## config.mk

```make
export PLATFORM = asap7
export DESIGN_NAME = mips32_bus_core
export DESIGN_NICKNAME = d
export VERILOG_FILES = /design/src/rtl/mips32_bus_core.sv
export SDC_FILE = /design/constraint.sdc
export NUM_CORES = 2
export LEC_CHECK = 0
export ABC_CLOCK_PERIOD_IN_PS = 1410
export BUFFER_PORTS_ARGS = -buffer_cell BUFx2_ASAP7_75t_R
export CORE_ASPECT_RATIO = 1.2
export CORE_MARGIN = 2
export CORE_UTILIZATION = 40
export CORNER = TC
export CTS_CLUSTER_SIZE = 8
export DETAILED_ROUTE_END_ITERATION = 10
export SLEW_MARGIN = 20
export SYNTH_ARGS = -nofsm -noshare
export SYNTH_HDL_FRONTEND = slang
export SYNTH_SLANG_ARGS = --single-unit
```

## constraint.sdc

```tcl
# times in ps, capacitances in fF
create_clock -name clk -period 1410 [get_ports clk]
set_input_delay 141 -clock clk [delete_from_list [all_inputs] [get_ports clk]]
set_output_delay 141 -clock clk [all_outputs]
set_load 2 [all_outputs]
```

## src/rtl/mips32_bus_core.sv

```systemverilog
// Multicycle MIPS32 integer core with one Avalon-MM-style master port shared by fetch and data.
// Define BYTE_HALF_ACCESS_EN to add LB/LBU/LH/LHU/SB/SH; otherwise those opcodes are NOPs.
module mips32_bus_core #(
  parameter logic [31:0] RESET_VECTOR = 32'hBFC00000
) (
  input  logic        clk,
  input  logic        reset,
  output logic        active,
  output logic [31:0] address,
  output logic        write,
  output logic        read,
  input  logic        waitrequest,
  output logic [31:0] writedata,
  output logic [3:0]  byteenable,
  input  logic [31:0] readdata,
  output logic [31:0] register_v0
);

  typedef enum logic [2:0] {StFetch, StDecode, StExec, StMem, StWb, StHalt} state_e;

  state_e      state_q;
  logic [31:0] regs [32];
  logic [31:0] pc_q, npc_q, ir_q, a_q, b_q, res_q, tgt_q;
  logic [4:0]  dst_q;
  logic        wen_q, taken_q, ld_sign_q;
  logic [1:0]  ld_size_q, lane_q;

  logic [5:0]  op, funct;
  logic [4:0]  rs, rt, rd, shamt;
  logic [31:0] sext, zext, ea, pc4;

  assign op    = ir_q[31:26];
  assign rs    = ir_q[25:21];
  assign rt    = ir_q[20:16];
  assign rd    = ir_q[15:11];
  assign shamt = ir_q[10:6];
  assign funct = ir_q[5:0];
  assign sext  = {{16{ir_q[15]}}, ir_q[15:0]};
  assign zext  = {16'h0, ir_q[15:0]};
  assign ea    = a_q + sext;
  assign pc4   = pc_q + 32'd4;

  assign register_v0 = regs[2];

  // Execute-stage decode: ALU result, writeback target, control flow and memory request.
  logic [31:0] alu, tgt, st_data;
  logic [4:0]  dst;
  logic        wen, taken, is_ld, is_st, ld_sign;
  logic [1:0]  ld_size;
  logic [3:0]  be;

  always_comb begin
    alu     = '0;
    tgt     = '0;
    st_data = b_q;
    dst     = rt;
    wen     = 1'b0;
    taken   = 1'b0;
    is_ld   = 1'b0;
    is_st   = 1'b0;
    ld_sign = 1'b0;
    ld_size = 2'd2;
    be      = 4'hF;
    case (op)
      6'h00: begin
        dst = rd;
        wen = 1'b1;
        case (funct)
          6'h21: alu = a_q + b_q;
          6'h23: alu = a_q - b_q;
          6'h24: alu = a_q & b_q;
          6'h25: alu = a_q | b_q;
          6'h26: alu = a_q ^ b_q;
          6'h2A: alu = {31'b0, $signed(a_q) < $signed(b_q)};
          6'h2B: alu = {31'b0, a_q < b_q};
          6'h00: alu = b_q << shamt;
          6'h02: alu = b_q >> shamt;
          6'h03: alu = $signed(b_q) >>> shamt;
          6'h08: begin
            wen   = 1'b0;
            taken = 1'b1;
            tgt   = a_q;
          end
          6'h09: begin
            taken = 1'b1;
            tgt   = a_q;
            alu   = pc_q + 32'd8;
          end
          default: wen = 1'b0;
        endcase
      end
      6'h09: begin alu = a_q + sext; wen = 1'b1; end
      6'h0A: begin alu = {31'b0, $signed(a_q) < $signed(sext)}; wen = 1'b1; end
      6'h0B: begin alu = {31'b0, a_q < sext}; wen = 1'b1; end
      6'h0C: begin alu = a_q & zext; wen = 1'b1; end
      6'h0D: begin alu = a_q | zext; wen = 1'b1; end
      6'h0E: begin alu = a_q ^ zext; wen = 1'b1; end
      6'h0F: begin alu = {ir_q[15:0], 16'h0}; wen = 1'b1; end
      6'h04: begin taken = (a_q == b_q); tgt = pc4 + (sext << 2); end
      6'h05: begin taken = (a_q != b_q); tgt = pc4 + (sext << 2); end
      6'h06: begin taken = ($signed(a_q) <= 32'sd0); tgt = pc4 + (sext << 2); end
      6'h07: begin taken = ($signed(a_q) > 32'sd0); tgt = pc4 + (sext << 2); end
      6'h02: begin taken = 1'b1; tgt = {pc4[31:28], ir_q[25:0], 2'b00}; end
      6'h03: begin
        taken = 1'b1;
        tgt   = {pc4[31:28], ir_q[25:0], 2'b00};
        alu   = pc_q + 32'd8;
        dst   = 5'd31;
        wen   = 1'b1;
      end
      6'h23: begin is_ld = 1'b1; wen = 1'b1; end
      6'h2B: is_st = 1'b1;
`ifdef BYTE_HALF_ACCESS_EN
      6'h20, 6'h24: begin
        is_ld   = 1'b1;
        wen     = 1'b1;
        ld_size = 2'd0;
        ld_sign = (op == 6'h20);
        be      = 4'b0001 << ea[1:0];
      end
      6'h21, 6'h25: begin
        // Misaligned halfword: no bus access, no writeback.
        if (!ea[0]) begin
          is_ld   = 1'b1;
          wen     = 1'b1;
          ld_size = 2'd1;
          ld_sign = (op == 6'h21);
          be      = 4'b0011 << ea[1:0];
        end
      end
      6'h28: begin
        is_st   = 1'b1;
        be      = 4'b0001 << ea[1:0];
        st_data = {4{b_q[7:0]}};
      end
      6'h29: begin
        if (!ea[0]) begin
          is_st   = 1'b1;
          be      = 4'b0011 << ea[1:0];
          st_data = {2{b_q[15:0]}};
        end
      end
`endif
      default: ;
    endcase
  end

  // Load lane extraction; for word loads this is readdata unchanged.
  logic [31:0] lane_data, ld_val;

  always_comb begin
    lane_data = readdata >> {lane_q, 3'b000};
    case (ld_size_q)
      2'd0:    ld_val = ld_sign_q ? {{24{lane_data[7]}}, lane_data[7:0]}
                                  : {24'h0, lane_data[7:0]};
      2'd1:    ld_val = ld_sign_q ? {{16{lane_data[15]}}, lane_data[15:0]}
                                  : {16'h0, lane_data[15:0]};
      default: ld_val = readdata;
    endcase
  end

  always_ff @(posedge clk or negedge reset) begin
    if (!reset) begin
      state_q    <= StFetch;
      pc_q       <= RESET_VECTOR;
      npc_q      <= RESET_VECTOR + 32'd4;
      ir_q       <= '0;
      a_q        <= '0;
      b_q        <= '0;
      res_q      <= '0;
      tgt_q      <= '0;
      dst_q      <= '0;
      wen_q      <= 1'b0;
      taken_q    <= 1'b0;
      ld_sign_q  <= 1'b0;
      ld_size_q  <= 2'd2;
      lane_q     <= '0;
      active     <= 1'b1;
      address    <= RESET_VECTOR;
      read       <= 1'b0;
      write      <= 1'b0;
      writedata  <= '0;
      byteenable <= '0;
      for (int i = 0; i < 32; i++) regs[i] <= '0;
    end else begin
      unique case (state_q)
        StFetch: begin
          if (!read) begin
            // Only reached straight out of reset; WB normally pre-arms the fetch.
            read       <= 1'b1;
            address    <= pc_q;
            byteenable <= 4'hF;
          end else if (!waitrequest) begin
            ir_q       <= readdata;
            read       <= 1'b0;
            byteenable <= '0;
            state_q    <= StDecode;
          end
        end
        StDecode: begin
          a_q     <= regs[rs];
          b_q     <= regs[rt];
          state_q <= StExec;
        end
        StExec: begin
          res_q     <= alu;
          dst_q     <= dst;
          wen_q     <= wen;
          taken_q   <= taken;
          tgt_q     <= tgt;
          ld_size_q <= ld_size;
          ld_sign_q <= ld_sign;
          lane_q    <= ea[1:0];
          if (is_ld || is_st) begin
            address    <= {ea[31:2], 2'b00};
            read       <= is_ld;
            write      <= is_st;
            byteenable <= be;
            writedata  <= st_data;
            state_q    <= StMem;
          end else begin
            state_q <= StWb;
          end
        end
        StMem: begin
          if (!waitrequest) begin
            if (read) res_q <= ld_val;
            read       <= 1'b0;
            write      <= 1'b0;
            byteenable <= '0;
            state_q    <= StWb;
          end
        end
        StWb: begin
          if (wen_q && dst_q != 5'd0) regs[dst_q] <= res_q;
          pc_q  <= npc_q;
          npc_q <= taken_q ? tgt_q : npc_q + 32'd4;
          if (npc_q == 32'h0) begin
            active  <= 1'b0;
            state_q <= StHalt;
          end else begin
            read       <= 1'b1;
            address    <= npc_q;
            byteenable <= 4'hF;
            state_q    <= StFetch;
          end
        end
        StHalt: ;
        default: state_q <= StHalt;
      endcase
    end
  end

endmodule

```

# Word-level counts from Yosys, hierarchy flattened
# Cells that the tools add are included.
# classes
addsub,7
magnitude_cmp,10
eq_ne,40
shift,3
n_mux,47
bitwise,11
n_reduce_logical,26
# op_table
cell,n
$bwmux 1024,1
$mux 32,12
$pmux 32 s11,1
$bmux 32 s5,2
$pmux 32 s9,1
$pmux 32 s3,2
$demux 32 s5,1
$add 32x32->32,3
$lt 32x32->1,3
$add 32x3->32 const B,2
$pmux 32 s2,1
$eq 6x4->1 const B,9
$eq 6x6->1 const B,9
$add 32x4->32 const B,1
$and 32x16->32,1
$and 32x32->32,1
$eq 32x32->1,1
$gt 32x1->1 const B,1
$le 32x1->1 const B,1
$logic_not 32->1,1
$lt 32x16->1,1
$ne 32x32->1,1
$or 32x16->32,1
$or 32x32->32,1
other kinds (40),86
# word_totals
ff_bits,1329
inputBits,35
out_inout_bits,103
wordCells,193

# Logic depth before layout (Yosys ltp)
# logic_depth
ltp_word,6
mapped_depth,19
mapped_depth_nobuf,18

# Worst setup path before layout
# Ideal clock, no wire load.
# synth_timing
path_type,register -> register
start,reg b_q[2]
end,reg res_q[0]
setup_ps,27.2
arrival_ps,595.5
t_required_ps,1382.8
slack_ps,787.3
stages_incl_launch_ff,20
n_path_buf,1
synth_period_minus_slack_ps,622.7
path_cell_list,DFFASRHQNx1 > BUFx2 > INVx1 > NAND2x1 > AO32x1 > AND4x1 > AO221x1 > AO21x1 > AOI211x1 > INVx1 > AO21x1 > AND5x1 > NOR2x1 > FAx1 > OR5x1 > OA211x2 > OA211x2 > OA211x2 > OA211x2 > OAI22x1
# synth_between
elab_chain_cells,4
elab_cells_between_ends,8
classes_between,order compare: 2; shift: 3; mux: 3
# synth_rtl
item,line,source
"start, declared",23,"logic [31:0] pc_q, npc_q, ir_q, a_q, b_q, res_q, tgt_q;"
"start signal, assigned",202,b_q <= regs[rt];
$lt 32x32->1 (tied with other cells),75,"6'h2B: alu = {31'b0, a_q < b_q};"
$pmux 32 s11 (*),68,case (funct)
$pmux 32 s9 (*),64,case (op)
$pmux 32 s2 (*),186,unique case (state_q)
"end signal, assigned",206,res_q <= alu;
"end signal, assigned",227,if (read) res_q <= ld_val;
"end, declared",23,
# Every way passes the cells marked *; elsewhere a longest branch is shown, timed or not.
# A chain may end at the register's enable or synchronous reset.

# Final worst setup path
# layout_timing
start,reg state_q[1]
end,reg regs[464] in the netlist's numbering
# layout_between
elab_chain_cells,2
# layout_rtl
item,line,source
"start, declared",21,state_e state_q;
"start signal, assigned",164,state_q <= StFetch;
"start signal, assigned",197,state_q <= StDecode;
"start signal, assigned",203,state_q <= StExec;
$eq 3x3->1,186,
$reduce_and 2->1 (no source line),--,
"end signal, assigned by index",235,if (wen_q && dst_q != 5'd0) regs[dst_q] <= res_q;
"end, declared",22,logic [31:0] regs [32];
# No other way between the ends.

==> flow_summary_export.csv <==
group,metric,value,unit
status,status,"finished clean",
detailed_routing,via_per_instance_ratio,9.40,
logic_synthesis,syn_area,0.00141,sq mm
global_route,grt.total_usage,0.138,
clock_tree,cts-root-to-sink-buffers,4,
logic_synthesis,yosys-top-cells-area,"DFFASRHQNx1 35%, OA211x2 9.7%, NAND2x1 8.8%",
worst_setup_path,worst_setup_path_start_kind,"flip-flop",
logic_synthesis,synth_area_per_cell,0.127,sq um
detailed_routing,m3RoutedLength,24400,microns
sta,worst_slew_margin_rel,0.00420,
worst_setup_path,worstSetupPathType,"flip-flop to flip-flop",
logic_synthesis,async_flop_share,1.00,
clock_tree,cts-hold-fix-buffers,0,
detailed_routing,wl_per_cell,3.88,microns
floorplanning,start_util,0.403,
worst_setup_path,required,1510,ps
clock_tree,post_cts_resize_count,0,
power,leak_pwr,1570,nW
detailed_routing,drt_iter0_drc,3081,
job,max-cap-violations,0,
worst_setup_path,arrival,894,ps
detailed_routing,dr.pass1.iters,5,
power,p_per_area,1610,mW/mm^2
global_route,grt_max_degree,146,
clock_tree,clk_pin_slew_worst_paths,11,ps
floorplanning,io-pin-count,138,
cells_and_area,fraction_of_final_layout_cells_with_drive_strength_greater_than_1,0.314,
detailed_routing,postRouteWirelength,48800,microns
worst_setup_path,maximum_net_fanout_on_the_critical_path,47,
cells_and_area,antenna-diode-count,0,
floorplanning,area_enclosed_by_the_die_boundary,0.00403,sq mm
sta,report.final.hold_viol_count,0,
logic_synthesis,synth_top_area_share,0.348,
sta,setup_repair_after_global_routing_missed_its_margin,"no",
cells_and_area,layout.filler_cells,17300,
detailed_routing,postRouteAntennaNets,0,
logic_synthesis,yosysUniqueCellTypes,48,
placement,port_buffers,137,
cells_and_area,finish.net_count,11900,
sta,hold_ws,31.6,ps
sta,worstMarginPinSlew,319,ps
logic_synthesis,synth.largest_area_cell,"DFFASRHQNx1",
cells_and_area,final_cell_mix,"1424 x NAND2x1, 1297 x DFFASRHQNx1, 1297 x TIEHIx1",
clock_tree,clock-root-buffer,"BUFx16f",
logic_synthesis,area_fraction_in_compound_gates_after_synthesis,0.301,
global_route,grt_first_pass_wirelength,67200,microns
global_route,global_route.overflow_total,0,
detailed_routing,routed-via-count,118000,
global_route,first_global_vias,98100,
detailed_routing,detail_route.wirelength.m2,15500,microns
placement,dp_hpwl,31100,microns
logic_synthesis,basic_gate_share_of_the_synthesized_area_counting_and_or_nand_and_nor_cells,0.240,
clock_tree,postCtsSetupBuffers,0,
power,irDropWorstVdd,1650,uV
clock_tree,cts_made_buffers,184,
floorplanning,die_ht,69.1,microns
hold_path,hold_path_class,"primary input to async pin",
floorplanning,fp-row-count,240,
placement,globalplace.congestion,0.648,
logic_synthesis,synthXorXnorAreaFrac,0.0232,
sta,setup_viol_count_final,0,
clock_tree,clock_tree_from_tritoncts,"built",
worst_setup_path,cp-end-kind,"flip-flop",
sta,timing_max_transition_violations_final,0,
logic_synthesis,synth.yosys.warnings,1,
logic_synthesis,adder_cell_fraction_of_synth_area,0.00569,
floorplanning,floorplan.die.width,58.3,microns
clock_tree,cts_htree_levels,4,
logic_synthesis,synth-seq-area-share,0.348,
sta,setup_total_negative_slack,0,ps
clock_tree,cts.sink_count,1297,
sta,period_utilization,0.563,
placement,dpl-instance-area,0.00144,sq mm
logic_synthesis,largest_family_of_logic_cells_by_synthesized_area,"compound AO/OA/AOI/OAI gates",
logic_synthesis,netlist_instances,11100,
sta,finClkSkew,15.4,ps
floorplanning,core_area,0.00351,sq mm
detailed_routing,m4_length,6830,microns
sta,fmaxAchievable,1260,MHz
clock_tree,clock_latency_late_sink,129,ps
logic_synthesis,ys_ff_latch,1297,
detailed_routing,post-route-drc-count,0,
cells_and_area,postLayoutCellArea,0.00153,sq mm
cells_and_area,layout.cells.most_common,"NAND2x1",
sta,min_period,794,ps
cells_and_area,area.growth.synth_to_final,8.43,%
logic_synthesis,synth_ff_type,"DFFASRHQNx1",
## critical path, cell delays in order (launching register included)
cell and delay, ps:
DFFASRHQNx1 101, NAND2x1 56, NOR2x1 79, BUFx3 58, AND4x1 77, BUFx3 71
NAND2x1 114, BUFx3 71, OA21x2 46
## flip-flops by register name (all words and copies together), names as in the netlist, 5 cells and up
signal       count
a_q             32
writedata       32
tgt_q           32
ir_q            32
address         32
regs           960
npc_q           32
register_v0     32
b_q             32
pc_q            32
res_q           32
dst_q            5
## cells in the mapped netlist, types with 49 or more instances
cell type / n
OA21x2: 950
XNOR2x2: 141
OR2x2: 203
DFFASRHQNx1: 1297
MAJx2: 55
AND4x1: 55
OR4x1: 56
AND2x2: 469
OA211x2: 1177
INVx1: 741
AOI21x1: 529
BUFx2: 1136
OR3x1: 754
XOR2x2: 58
AO221x1: 49
AO22x1: 56
OAI22x1: 103
OAI21x1: 120
NOR2x1: 373
NAND2x1: 1424
AND3x1: 428
AO21x1: 726
## per-stage QoR
step / total power [mW] / cells / setup slack, ps / utilization
2_1_floorplan: 0.640 / 12400 / 787 / -
3_3_place_gp: 0.668 / 12300 / 670 / 0.410
3_5_place_dp: 0.668 / 12300 / 670 / 0.410
4_1_cts: 2.47 / 12500 / 657 / 0.434
5_1_grt: 2.53 / 12600 / 608 / 0.436
6_report: 2.47 / 12600 / 616 / 0.436
## kinds of logic after synthesis
kind of cell               Yosys count
xor gates and xnor gates           204
buffers and inverters             1889
adders and majority gates           59
and+or+nand+nor                   3822
other                                1
DFF                               1297
AOI/OAI and AO/OA                 3839
## final cells by class
class | instances | area [sq um] | area share
clock buffers | 189 | 80.3 | 0.0524
well taps | 722 | 21.1 | 0.0137
flip-flops and latches | 1297 | 492 | 0.321
repair buffers | 386 | 42.6 | 0.0278
tie cells | 1297 | 56.7 | 0.0370
multi-input cells | 7924 | 804 | 0.525
clock inverters | 7 | 2.32 | 0.00151
inverters | 741 | 32.7 | 0.0213
## report_power, final
group / internal (mW) / switching (mW) / leakage (nW)
clock: 1.30 / 0.518 / 134
combinational: 0.00530 / 0.0509 / 1250
sequential: 0.602 / 0 / 185
## worst paths after layout
path	startpoint	to	slack, ps	cells after the start
max	state_q[1]	regs[464]	616	8
min	reset	tgt_q[3]	32	1
max reg2reg	state_q[1]	regs[464]	616	8
min reg2reg	tgt_q[19]	tgt_q[19]	57	1
max in group asynchronous	reset	regs[770]	903	4
min in group clk	readdata[7]	ir_q[7]	35	2
## routing by layer
| metal | part of all wire | GRT usage | vias up |
|---|---|---|---|
| M1 | - | - | 38600 |
| M2 | 0.32 | 0.299 | 67700 |
| M3 | 0.50 | 0.291 | 10700 |
| M4 | 0.14 | 0.0419 | 1070 |
| M5 | 0.042 | 0.0372 | 4 |
| M6 | 0.000041 | 0 | 0 |
| M7 | 0 | 0 | - |
No activity file was read; power rests on OpenSTA's default activity.
